==> src/rtl/evm_pkg.sv <==
// Shared types and constants for the EVM voter-session controller.
package evm_pkg;

    typedef enum logic [2:0] {
        IDLE   = 3'd0,
        CHECK  = 3'd1,
        BALLOT = 3'd2,
        COMMIT = 3'd3,
        DONE   = 3'd4,
        REJECT = 3'd5
    } state_e;

    localparam logic [1:0] ST_IDLE = 2'd0;
    localparam logic [1:0] ST_OK   = 2'd1;
    localparam logic [1:0] ST_DUP  = 2'd2;
    localparam logic [1:0] ST_TMO  = 2'd3;

    // UID 0 is never a valid voter.
    localparam int unsigned UID_RESERVED = 0;

endpackage

==> src/rtl/voter_registry.sv <==
// One bit per UID recording whether that voter has already cast a vote.
module voter_registry #(
    parameter int unsigned UID_W = 6
) (
    input  logic             clock,
    input  logic             reset,
    input  logic             set_en,
    input  logic [UID_W-1:0] set_addr,
    input  logic [UID_W-1:0] rd_addr,
    output logic             rd_hit
);

    logic [2**UID_W-1:0] voted_q;

    always_ff @(posedge clock) begin
        if (!reset) begin
            voted_q <= '0;
        end else if (set_en) begin
            voted_q[set_addr] <= 1'b1;
        end
    end

    assign rd_hit = voted_q[rd_addr];

endmodule

==> src/rtl/ballot_session_ctrl.sv <==
// Voter session sequencer: UID entry, duplicate check, ballot window, single vote commit.
// Optional ballot-window timeout is enabled by defining BALLOT_TIMEOUT_EN.
module ballot_session_ctrl
    import evm_pkg::*;
#(
    parameter int unsigned UID_W      = 6,
    parameter int unsigned NUM_CAND   = 4,
    parameter int unsigned BALLOT_CYC = 500,
    parameter int unsigned HOLD_CYC   = 8
) (
    input  logic                clock,
    input  logic                reset,
    input  logic                mode,
    input  logic [UID_W-1:0]    uid,
    input  logic                enter,
    input  logic [NUM_CAND-1:0] cand,
    output logic                vote_valid,
    output logic [NUM_CAND-1:0] vote_cand,
    input  logic                vote_ready,
    output logic [2:0]          state_o,
    output logic [1:0]          status,
    output logic [7:0]          voters_done,
    output logic [7:0]          led
);

    localparam int unsigned HOLD_W = $clog2(HOLD_CYC + 1);

    if (BALLOT_CYC < 1 || HOLD_CYC < 1) begin : g_bad_param
        $error("BALLOT_CYC and HOLD_CYC must be at least 1");
    end

    state_e              state_q, state_d;
    logic                enter_q;
    logic [UID_W-1:0]    uid_q, uid_d;
    logic [NUM_CAND-1:0] cand_q, cand_d;
    logic [1:0]          status_q, status_d;
    logic [7:0]          done_q, done_d;
    logic [HOLD_W-1:0]   hold_q, hold_d;
    logic                start;
    logic                cand_onehot;
    logic                reg_hit;
    logic                reg_set;

`ifdef BALLOT_TIMEOUT_EN
    localparam int unsigned TMR_W = $clog2(BALLOT_CYC + 1);
    logic [TMR_W-1:0] timer_q, timer_d;
`endif

    assign start       = enter & ~enter_q;
    assign cand_onehot = (cand != '0) && ((cand & (cand - 1'b1)) == '0);

    voter_registry #(
        .UID_W (UID_W)
    ) u_registry (
        .clock    (clock),
        .reset    (reset),
        .set_en   (reg_set),
        .set_addr (uid_q),
        .rd_addr  (uid_q),
        .rd_hit   (reg_hit)
    );

    always_ff @(posedge clock) begin
        if (!reset) begin
            state_q  <= IDLE;
            enter_q  <= 1'b0;
            uid_q    <= '0;
            cand_q   <= '0;
            status_q <= ST_IDLE;
            done_q   <= '0;
            hold_q   <= '0;
`ifdef BALLOT_TIMEOUT_EN
            timer_q  <= '0;
`endif
        end else begin
            state_q  <= state_d;
            enter_q  <= enter;
            uid_q    <= uid_d;
            cand_q   <= cand_d;
            status_q <= status_d;
            done_q   <= done_d;
            hold_q   <= hold_d;
`ifdef BALLOT_TIMEOUT_EN
            timer_q  <= timer_d;
`endif
        end
    end

    always_comb begin
        state_d  = state_q;
        uid_d    = uid_q;
        cand_d   = cand_q;
        status_d = status_q;
        done_d   = done_q;
        hold_d   = hold_q;
        reg_set  = 1'b0;
`ifdef BALLOT_TIMEOUT_EN
        timer_d  = timer_q;
`endif
        unique case (state_q)
            IDLE: begin
                if (start && !mode) begin
                    uid_d   = uid;
                    state_d = CHECK;
                end
            end
            CHECK: begin
                if (mode) begin
                    status_d = ST_TMO;
                    state_d  = REJECT;
                end else if (uid_q == UID_W'(UID_RESERVED) || reg_hit) begin
                    status_d = ST_DUP;
                    state_d  = REJECT;
                end else begin
                    state_d = BALLOT;
`ifdef BALLOT_TIMEOUT_EN
                    timer_d = '0;
`endif
                end
            end
            BALLOT: begin
                // Multi-button presses fall through and are simply ignored this cycle.
                if (mode) begin
                    status_d = ST_TMO;
                    state_d  = REJECT;
                end else if (cand_onehot) begin
                    cand_d  = cand;
                    state_d = COMMIT;
                end
`ifdef BALLOT_TIMEOUT_EN
                else if (timer_q == TMR_W'(BALLOT_CYC - 1)) begin
                    status_d = ST_TMO;
                    state_d  = REJECT;
                end else begin
                    timer_d = timer_q + TMR_W'(1);
                end
`endif
            end
            COMMIT: begin
                // mode is deliberately ignored here so an offered vote is never dropped.
                if (vote_ready) begin
                    reg_set  = 1'b1;
                    done_d   = (done_q == 8'hFF) ? done_q : done_q + 8'd1;
                    cand_d   = '0;
                    status_d = ST_OK;
                    state_d  = DONE;
                end
            end
            DONE, REJECT: begin
                if (hold_q == HOLD_W'(HOLD_CYC - 1)) begin
                    hold_d   = '0;
                    status_d = ST_IDLE;
                    state_d  = IDLE;
                end else begin
                    hold_d = hold_q + HOLD_W'(1);
                end
            end
            default: begin
                state_d = IDLE;
            end
        endcase
    end

    assign vote_valid  = (state_q == COMMIT);
    assign vote_cand   = cand_q;
    assign state_o     = state_q;
    assign status      = status_q;
    assign voters_done = done_q;
    assign led         = {state_q, status_q, vote_valid, (state_q != IDLE), 1'b0};

endmodule
==> config.mk <==
export PLATFORM = ihp-sg13g2
export DESIGN_NAME = ballot_session_ctrl
export DESIGN_NICKNAME = d
export VERILOG_FILES = /design/src/rtl/evm_pkg.sv /design/src/rtl/voter_registry.sv /design/src/rtl/ballot_session_ctrl.sv
export SDC_FILE = /design/constraint.sdc
export NUM_CORES = 1
export LEC_CHECK = 0
export BUFFER_PORTS_ARGS = -buffer_cell sg13g2_buf_2
export CAP_MARGIN = 20
export CORE_MARGIN = 25
export CORE_UTILIZATION = 30
export DETAILED_ROUTE_END_ITERATION = 8
export GPL_TIMING_DRIVEN = 0
export PLACE_DENSITY = 0.48
export SLEW_MARGIN = 0
export SYNTH_ARGS = -nofsm -noshare
export SYNTH_HDL_FRONTEND = slang
export SYNTH_HIERARCHICAL = 1
export SYNTH_SLANG_ARGS = --single-unit
==> constraint.sdc <==
create_clock -name clock -period 2.9 [get_ports clock]
set_input_delay 0.145 -clock clock [delete_from_list [all_inputs] [get_ports clock]]
set_output_delay 0.145 -clock clock [all_outputs]
set_load 0.03 [all_outputs]
==> run metrics, run 1 <==
root buffer cell buf_8; input/output buffers 39; critical path buffer and inverter count 4; Power Density 329 mW/mm^2; Routed Antenna Nets 0; I/O pins 41; CP top delay family multiplexers; TNS Setup 0 ns; CP Depth 12; max-fanout violation count 1; Iteration-0 DRC Markers 153; number of synthesized register bits roughly 90; most used cell, CP mux2_1; Arrival @ worst endpoint about 2.7 ns; critical path fanouts, max 8; LEAKAGE between 1000 and 1500 nW; Synth area leader dfrbpq_1; Clk pin slew, worst setup/hold paths ~0.03 ns; share of post-route cells with drive strength above 1 approximately a tenth; Worst Reg-to-Reg Cells 12; status complete, but fails checks; setup bufs post-CTS 0; # resized after CTS 0; top cell type's share of synthesized area 53.7%; synth top area cells dfrbpq_1 (54%), a21oi_1 (8.5%), nor2b_1 (7.8%); WL per Instance between 20 and 30 um; RSZ-0062 raised after global routing false; Hold Path Stages 3; Max-Slew Margin vs Limit approximately three quarters; Mapped Cells between 400 and 500; clock sink count between 90 and 100; Yosys warnings 4; mapped cell area roughly 0.0084 sq mm; die height 217 um; register area share after synthesis 53.7%; slowest CP cell buf_1; Sw Ratio between 10% and 20%; Clock Skew approximately 0.0084 ns; Comb power frac 11.7%; initial antenna violation count 0; minimum clock period around 2.5 ns; reg-to-reg setup timing slack between 0.3 and 0.4 ns; hold_sp cand[3]; Reg2Reg Launch Point uid_q[0]; post-synthesis cell type count 33; Max Cap Viol 0; Fmax about 0.40 GHz; Critical Path Max Stage Delay 0.34 ns; WP data required 3.08 ns; Worst Tran Pin Value between 0.6 and 0.7 ns; smallest hold slack between 0.03 and 0.04 ns; grt ovf 0; Num CTS Buffers 17; Clk pwr share a little over a third; Core Rows 43; CP Launch Type flop; drt via density between 5 and 6; Post-Route WL between 15000 and 20000 um; maximum VDD drop 3090 uV; syn_area_per_cell 19.0 sq um; core footprint 0.0271 sq mm; Layout area overhead 23.2%; Setup violations, final 0; count of pins over their slew limit 0; die area around 0.047 sq mm; hold path endpoint vote_cand[3]; Crit Path Class flop to flop; Hold-fix buffers, CTS 1; Initial Util about 31%; via count roughly 3400; Tap Cells 0; GPL Wtd Cong 0.501; H-tree levels 4; Final Hold Viols 0; first-pass GRT wire length roughly 25000 um; kind of end point of the critical path flop; largest net degree at the start of global routing 17; # DRC 0; GRT Util Overall approximately 4.8%; CTS tree done; Clock Tree Buf Depth 2; drt pass-1 iters 4; die extent in x approximately 220 um; Nets around 630; NetSw 0.000620 W; crit share post-route 86.5%; vias in the first global route roughly 3600; Final HPWL DP ~12000 um; Flop pwr share between 50% and 60%; P_int about 0.0028 W; violations in the final reports fanout limit; Antenna Cells 0; cells along the critical path buf_1 > buf_16 > buf_16 > buf_1 > mux4_1 > mux2_1 > mux2_1 > mux4_1 > nor4_1 > a21o_1 > nor4_1 > mux2_1; worst reg2reg endpoint status[0]; Clk Latency, worst-skew pair approximately 0.3 ns; HP Class input pin to flop
cell usage after synthesis, drive strengths merged:
cell type and count:
a21oi 79, nor2 28, nor3 16, nand2 17, nand3b 7, a221oi 3
and4 1, dfrbpq 92, a21o 1, and2 14, nor4 4, tiehi 2
nor2b 72, buf 27, nand2b 4, tielo 1, nand4 5, o21ai 2
or3 1, xnor2 6, mux2 19, or2 2, inv 15, nand3 4
xor2 2, and3 2, mux4 17
cells in the final DEF (no fill, tap or decap), drive strengths merged:
master,synthesis,layout
nor4,4,4
inv,15,19
buf,27,104
nand2b,4,4
nor2,28,28
nand3,4,4
nor2b,72,72
nand2,17,17
nand4,5,5
tiehi,2,92
mux4,17,17
o21ai,2,2
and4,1,1
nor3,16,16
and3,2,2
a21o,1,1
or3,1,1
dfrbpq,92,92
and2,14,14
a221oi,3,3
mux2,19,19
or2,2,2
dlygate4sd3,0,1
xnor2,6,6
xor2,2,2
nand3b,7,7
tielo,1,1
a21oi,79,79
flip-flops by register name, indices dropped and copies added, names as in the netlist:
name                flops
enter_q                 1
hold_q                  4
state_o                 3
status                  2
u_registry/voted_q     64
uid_q                   6
vote_cand               4
voters_done             8
cell type report:
type                            instances  area [sq um]
Fill cell                            1704         16700
Sequential cell                        92          4510
Multi-Input combinational cell        306          3480
Clock buffer                           17           749
Tie cell                               93           675
Timing Repair Buffer                   61           523
Buffer                                 27           299
Inverter                               15          83.5
Clock inverter                          4          21.8
worst max-delay path by stage:
stage,startpoint,end,slack [ns]
2_1_floorplan,uid_q[0],status[0],1.20
3_3_place_gp,state_o[0],u_registry/voted_q[36],0.89
3_5_place_dp,uid_q[0],status[0],0.42
4_1_cts,uid_q[0],status[0],0.40
5_1_grt,uid_q[0],status[0],0.21
6_report,uid_q[0],status[0],0.39
power groups by stage:
stage / logic [W] / registers [W] / clock network, W
floorplan: 0.000259 / 0.00182 / 0
global placement: 0.000363 / 0.00181 / 0
detailed placement: 0.000394 / 0.00180 / 0
CTS: 0.000398 / 0.00178 / 0.00125
global route: 0.000432 / 0.00178 / 0.00130
finish: 0.000397 / 0.00178 / 0.00122
routing by layer:
layer	GRT usage (%)	up-vias	wire length, um
Metal5	0	-	2
Metal2	10.8	1510	8130
Metal1	-	1867	-
Metal3	8.46	28	8040
Metal4	0.0642	2	328
stage by stage:
step | cell area (sq um) | utilization [%] | total power [W] | instances | setup slack (ns)
5_1_grt | 10300 | 38.2 | 0.00351 | 615 | 0.211
4_1_cts | 10300 | 38.2 | 0.00343 | 615 | 0.398
6_report | 10300 | 38.2 | 0.00340 | 615 | 0.391
3_5_place_dp | 9550 | 35.3 | 0.00219 | 593 | 0.418
3_3_place_gp | 9400 | 34.7 | 0.00218 | 572 | 0.890
2_1_floorplan | 9050 | - | 0.00208 | 533 | 1.20
worst min-delay path, stage by stage:
cell	delay, ns
buf_2	0.07
nand2_1	0.04
a21oi_1	0.05
kinds of logic (layout without fill, tap and decap cells):
logic type             count (synthesis)  in the layout  share of synthesized area (%)
XOR/XNOR                               8              8                           1.38
AO/OA/AOI/OAI                         85             85                           9.42
multiplexers                          36             36                           11.8
flip-flops                            92             92                           53.7
AND/OR/NAND/NOR                      177            177                           18.8
buffers and inverters                 42            124                           4.56
other                                  3             93                          0.259
Power figures use the tool's default switching activity.
==> inputs of run 2 (changes only) <==
--- a/config.mk
+++ b/config.mk
@@ -5,6 +5,7 @@
 export SDC_FILE = /design/constraint.sdc
 export NUM_CORES = 1
 export LEC_CHECK = 0
+export ABC_AREA = 1
 export BUFFER_PORTS_ARGS = -buffer_cell sg13g2_buf_2
 export CAP_MARGIN = 20
 export CORE_MARGIN = 25
==> run 2 against run 1 <==
Effect of this change: the run still ends with fanout limit unresolved; sequential power grew 3%; fmax grew 0.70%; clock-buffer cell count is the same; register-to-register slack gained 0.02 ns; clock power is essentially flat; cell area grew 6.2%; synthesized area grew 7.0%; largest cell class unchanged.
==> run metrics, run 2 <==
input/output buffers 39 (unchanged); gr busiest metal Metal2; top-count cell post-synth nand2_1; Yosys warnings 4 (unchanged); most common cell after layout, fill and taps aside nand2_1; H-tree levels 4 (unchanged); syn_area_per_cell 14.7 sq um (-22%); Metal2 usage 12.5% (+1.7 points); clock sink count 92 (unchanged); Post-Route WL 19800 um (+20%); die extent in x 223 um (+2.7%); number of flip-flops in the largest register 64 (unchanged); mapped cell area 0.00898 sq mm (+7.0%); WL per Instance 25.0 um (-6.6%); HP Class input pin to flop; crit share post-route 85.9% (-0.60 points); CTS tree done; CP Launch Type flop; WP data required 3.08 ns (about the same); maximum VDD drop 4000 uV (+30%); minimum clock period 2.49 ns (-0.0173 ns); LEAKAGE 1190 nW (+8.6%); Fmax 0.401 GHz (+0.70%); drt pass-1 iters 4 (unchanged); Clk Latency, worst-skew pair 0.30 ns (about the same); # resized after CTS 0 (unchanged); # DRC 0 (unchanged); Clock Tree Buf Depth 2 (unchanged); Synth top cells by count nand2_1 (104), a21oi_1 (92), dfrbpq_1 (92), nor2_1 (68), nand3_1 (66); Worst Tran Pin Value 0.415 ns (-0.242 ns); Mapped Cells 611 (+38%); Metal3 GRT Util 9.56% (+1.1 points); GPL Wtd Cong 0.493 (-1.6%); initial antenna violation count 0 (unchanged); Setup violations, final 0 (unchanged); Fill cells 1923 (+13%); Max-Slew Margin vs Limit 83.4% (+9.7 points); Power Density 340 mW/mm^2 (+3.4%); drt via density 5.45 (-1.6%); Nets 803 (+28%); ys flop type dfrbpq_1; Max Cap Viol 0 (unchanged); count of pins over their slew limit 0 (unchanged); post-synthesis cell type count 31 (-6.1%); core footprint 0.0293 sq mm (+8.3%); critical path fanouts, max 8 (unchanged); Cell Area, Placed 0.0102 sq mm (+6.7%); Num CTS Buffers 17 (unchanged); Routed Antenna Nets 0 (unchanged); Metal4 Use GR 0.0895% (+0.025 points); Tap Cells 0 (unchanged); Synth area leader dfrbpq_1; Layout area overhead 22.2%; Crit Path Class flop to flop; most frequent cells in the layout nand2_1 (104), a21oi_1 (92), dfrbpq_1 (92), tiehi (92), nor2_1 (68); die height 223 um (+2.7%); number of synthesized register bits 92 (unchanged); top cell type's share of synthesized area 50.2% (-3.5 points); kind of end point of the critical path flop; Clock Skew 0.00414 ns (-0.00429 ns); Final HPWL DP 15000 um (+20%); via count 4307 (+26%); RSZ-0062 raised after global routing false; Core Rows 45 (+4.7%); die area 0.0498 sq mm (+5.4%); first-pass GRT wire length 30300 um (+20%); Final Hold Viols 0 (unchanged); register area share after synthesis 50.2% (-3.5 points); violations in the final reports fanout limit; GRT Util Overall 5.46% (+0.70 points); largest register by flop count u_registry/voted_q; TNS Setup 0 ns (unchanged); largest net degree at the start of global routing 17 (unchanged); synth top area cells dfrbpq_1 (50%), a21oi_1 (9.3%), nand2_1 (8.4%); Clk pin slew, worst setup/hold paths 0.03 ns (about the same); Arrival @ worst endpoint 2.67 ns (-0.02 ns); Initial Util 30.7% (-0.36 points); share of post-route cells with drive strength above 1 14.4% (+4.0 points); grt ovf 0 (unchanged); I/O pins 41 (unchanged); Iteration-0 DRC Markers 125 (-18%); status complete, but fails checks; Final Cell Area 0.0110 sq mm (+6.2%); vias in the first global route 4530 (+26%); root buffer cell buf_8; Antenna Cells 0 (unchanged); max-fanout violation count 1 (unchanged)
## run 2: kinds of logic after synthesis
family,count (synthesis),synth area share (%)
XOR/XNOR,3,0.485
other,3,0.242
AND/OR/NAND/NOR,303,28.3
flip-flops,92,50.2
buffers and inverters,103,9.90
AO/OA/AOI/OAI,107,10.9
## run 2: routing by layer
| layer | up-vias | wire length (um) |
|---|---|---|
| Metal5 | - | 0 |
| Metal4 | 0 | 428 |
| Metal3 | 59 | 9260 |
| Metal2 | 1945 | 10100 |
| Metal1 | 2303 | - |
## run 2: timing repair
action,4_1_cts,5_1_grt
hold buffers,1,0
setup endpoints to repair,0,0
endpoints found under the hold margin,1,0
setup buffers,0,0
## run 2: stage by stage
stage	power, W	hold WS [ns]	setup WS, ns	utilization, %	instances
2_1_floorplan	0.00230	0.224	1.49	-	701
3_3_place_gp	0.00249	0.271	0.990	34.1	740
3_5_place_dp	0.00252	0.272	0.434	34.8	768
4_1_cts	0.00377	0.0151	0.412	37.5	790
5_1_grt	0.00388	0.00991	0.167	37.5	790
6_report	0.00373	0.0280	0.408	37.5	790
## run 2: worst paths after layout
kind / start / to / slack (ns) / depth (start not counted)
max reg2reg: uid_q[2] / status[0] / 0.41 / 18
max: uid_q[2] / status[0] / 0.41 / 18
min: reset / voters_done[0] / 0.03 / 3
min reg2reg: u_registry/voted_q[38] / u_registry/voted_q[38] / 0.28 / 2
## run 2: power breakdown
part / internal [W] / total (W) / switching, W
Sequential: 0.00179 / 0.00183 / 0.0000373
Clock: 0.000829 / 0.00123 / 0.000397
Combinational: 0.000245 / 0.000678 / 0.000433
## run 2: layout make-up
class | instances | area [sq um] | area share, %
flip-flops and latches | 92 | 4510 | 41.0
clock buffers | 17 | 749 | 6.82
multi-input cells | 413 | 3570 | 32.5
plain buffers | 36 | 470 | 4.28
repair buffers | 68 | 573 | 5.22
clock inverters | 4 | 21.8 | 0.198
inverters | 67 | 419 | 3.82
tie cells | 93 | 675 | 6.15
## run 2: critical path, stage by stage (launching register included)
cell and delay (ns):
dfrbpq_1 0.31, buf_16 0.13, buf_1 0.33, buf_8 0.18, buf_1 0.24, nand2_1 0.11
nand3_1 0.06, nand3_1 0.11, nand3_1 0.06, nand3_1 0.10, nand3_1 0.07, nand2_1 0.12
nor2_1 0.12, nand3_1 0.14, nand2_1 0.09, nor2_1 0.06, nand2_1 0.04, nand2_1 0.05
nor2b_1 0.05
==> inputs of run 3 (changes only) <==
--- a/config.mk
+++ b/config.mk
@@ -8,11 +8,12 @@
 export ABC_AREA = 1
 export BUFFER_PORTS_ARGS = -buffer_cell sg13g2_buf_2
 export CAP_MARGIN = 20
+export CORE_ASPECT_RATIO = 1.4
 export CORE_MARGIN = 25
 export CORE_UTILIZATION = 30
 export DETAILED_ROUTE_END_ITERATION = 8
 export GPL_TIMING_DRIVEN = 0
-export PLACE_DENSITY = 0.48
+export REMOVE_ABC_BUFFERS = 1
 export SLEW_MARGIN = 0
 export SYNTH_ARGS = -nofsm -noshare
 export SYNTH_HDL_FRONTEND = slang
==> run 3 against run 2 <==
Effect of this change: the run still ends with fanout limit unresolved; global-route usage fell by 0.58 points; setup slack improved by 0.039 ns; die area rose by 0.49%; utilization fell by 1.0 points; sequential share of layout area rose by 1.4 points; clock-buffer cell count did not move; fmax rose by 1.6%; highest routed layer is now Metal5.
==> run metrics, run 3 (synthesis results as in run 2) <==
die height 255 um (+14%); Routed Antenna Nets 0 (unchanged); count of pins over their slew limit 0 (unchanged); GPL Wtd Cong 0.516 (+4.7%); Clock Tree Buf Depth 2 (unchanged); RSZ-0062 raised after global routing false; violations in the final reports fanout limit; crit share post-route 84.6% (-1.3 points); Reg2Reg Launch Point uid_q[2]; Worst Tran Pin Value 0.307 ns (-0.109 ns); GRT Util Overall 4.88% (-0.58 points); most frequent cells in the layout nand2_1 (104), a21oi_1 (92), dfrbpq_1 (92), tiehi (92), nor2_1 (68); Clk pin slew, worst setup/hold paths 0.03 ns (about the same); WP data required 3.05 ns (-0.03 ns); Arrival @ worst endpoint 2.61 ns (-0.06 ns); largest register by flop count u_registry/voted_q; Crit Path Class flop to flop; Power Density 343 mW/mm^2 (+1.0%); Metal4 wire length 752 um (+76%); core footprint 0.0291 sq mm (-0.59%); Fmax 0.408 GHz (+1.6%); Fill cells 1882 (-2.1%); TNS Setup 0 ns (unchanged); initial antenna violation count 0 (unchanged); Nets 782 (-2.6%); Clk Latency, worst-skew pair 0.30 ns (about the same); Tap Cells 0 (unchanged); Post-Route WL 17800 um (-10%); Antenna Cells 0 (unchanged); minimum clock period 2.45 ns (-0.0386 ns); Max-Slew Margin vs Limit 87.8% (+4.3 points); maximum VDD drop 2600 uV (-35%); CP Launch Type flop; Iteration-0 DRC Markers 328 (+160%); Initial Util 30.8% (+0.18 points); # resized after CTS 0 (unchanged); most common cell after layout, fill and taps aside nand2_1; status complete, but fails checks; input/output buffers 39 (unchanged); Layout area overhead 18.2%; clock sink count 92 (unchanged); hold_sp cand[2]; Max Cap Viol 0 (unchanged); vias in the first global route 4273 (-5.7%); Core Rows 53 (+18%); die area 0.0500 sq mm (+0.49%); root buffer cell buf_8; drt via density 5.55 (+1.8%); Metal3 wire len 7560 um (-18%); worst reg2reg endpoint state_o[1]; via count 4266 (-0.95%); # DRC 0 (unchanged); Hold Path Stages 3 (unchanged); drt pass-1 iters 4 (unchanged); critical path fanouts, max 8 (unchanged); Clock Skew 0.00762 ns (+0.00348 ns); die extent in x 196 um (-12%); I/O pins 41 (unchanged); share of post-route cells with drive strength above 1 12.1% (-2.3 points); LEAKAGE 1200 nW (+0.88%); grt ovf 0 (unchanged); CTS tree done; number of flip-flops in the largest register 64 (unchanged); Num CTS Buffers 17 (unchanged); H-tree levels 4 (unchanged); kind of end point of the critical path flop; Worst Reg-to-Reg Cells 19 (+1); HP Class input pin to flop; WL Metal2 9410 um (-6.7%); first-pass GRT wire length 27900 um (-7.7%); max-fanout violation count 1 (unchanged); Setup violations, final 0 (unchanged); Final HPWL DP 13400 um (-11%); smallest hold slack 0.0452 ns (+0.0172 ns); WL per Instance 23.1 um (-7.8%); hold path endpoint vote_cand[2]; Final Hold Viols 0 (unchanged); largest net degree at the start of global routing 17 (unchanged); reg-to-reg setup timing slack 0.45 ns (+0.04 ns)
run 3: cell count changes in the layout (fill, tap and decap cells not counted):
| cell | delta |
|---|---|
| buf_4 | -2 |
| buf_8 | -6 |
| buf_16 | -2 |
| buf_2 | -11 |
run 3: stage by stage:
stage	util [%]	total power [W]	cell area, sq um	worst slack (ns)	instances
6_report	36.5	0.00365	10600	0.447	769
5_1_grt	36.5	0.00379	10600	0.150	769
4_1_cts	36.5	0.00367	10600	0.417	769
3_5_place_dp	33.8	0.00244	9830	0.451	747
3_3_place_gp	32.7	0.00241	9520	0.520	704
2_1_floorplan	-	0.00224	9170	1.17	665
run 3: layout make-up:
type | instances | area [sq um] | area share, %
repair buffers | 83 | 682 | 6.42
multi-input cells | 413 | 3570 | 33.6
tie cells | 93 | 675 | 6.35
flip-flops and latches | 92 | 4510 | 42.4
inverters | 67 | 419 | 3.95
clock buffers | 17 | 749 | 7.06
clock inverters | 4 | 21.8 | 0.205
run 3: worst max-delay path: stages (launching register included):
cell and delay [ns]:
dfrbpq_1 0.17, buf_1 0.16, buf_1 0.22, buf_1 0.31, inv_16 0.05, buf_1 0.13
buf_1 0.20, nand2_1 0.07, nand3_1 0.09, nand3_1 0.08, nand3_1 0.09, nand2_1 0.06
nand2_1 0.05, nand3_1 0.05, nand2_1 0.08, nor2_1 0.09, nand3_1 0.15, nand2_1 0.09
nor2_1 0.05, nor3_1 0.12
run 3: power by group:
part / total [W] / switching (W) / internal, W
Sequential: 0.00183 / 0.0000391 / 0.00179
Clock: 0.00122 / 0.000388 / 0.000829
Combinational: 0.000599 / 0.000406 / 0.000193
Total: 0.00365 / 0.000833 / 0.00281
run 3: repair_timing:
action	4_1_cts	5_1_grt
hold buffers	1	0
hold endpoints to repair	1	0
setup buffers	0	0
run 3: layer usage:
metal	GRT usage, %	part of all wire, %	vias up
Metal3	7.45	43	103
Metal5	0	0.14	-
Metal4	0.387	4.2	5
Metal2	12.2	53	1887
Metal1	-	-	2271
run 3: worst max path at each step:
stage / from / endpoint / slack (ns) / cells past startpoint
floorplan: uid_q[2] / status[0] / 1.17 / 16
global placement: uid_q[2] / state_o[1] / 0.52 / 14
detailed placement: uid_q[2] / state_o[1] / 0.45 / 19
CTS: uid_q[2] / state_o[1] / 0.42 / 19
global route: uid_q[2] / status[0] / 0.15 / 21
finish: uid_q[2] / state_o[1] / 0.45 / 19
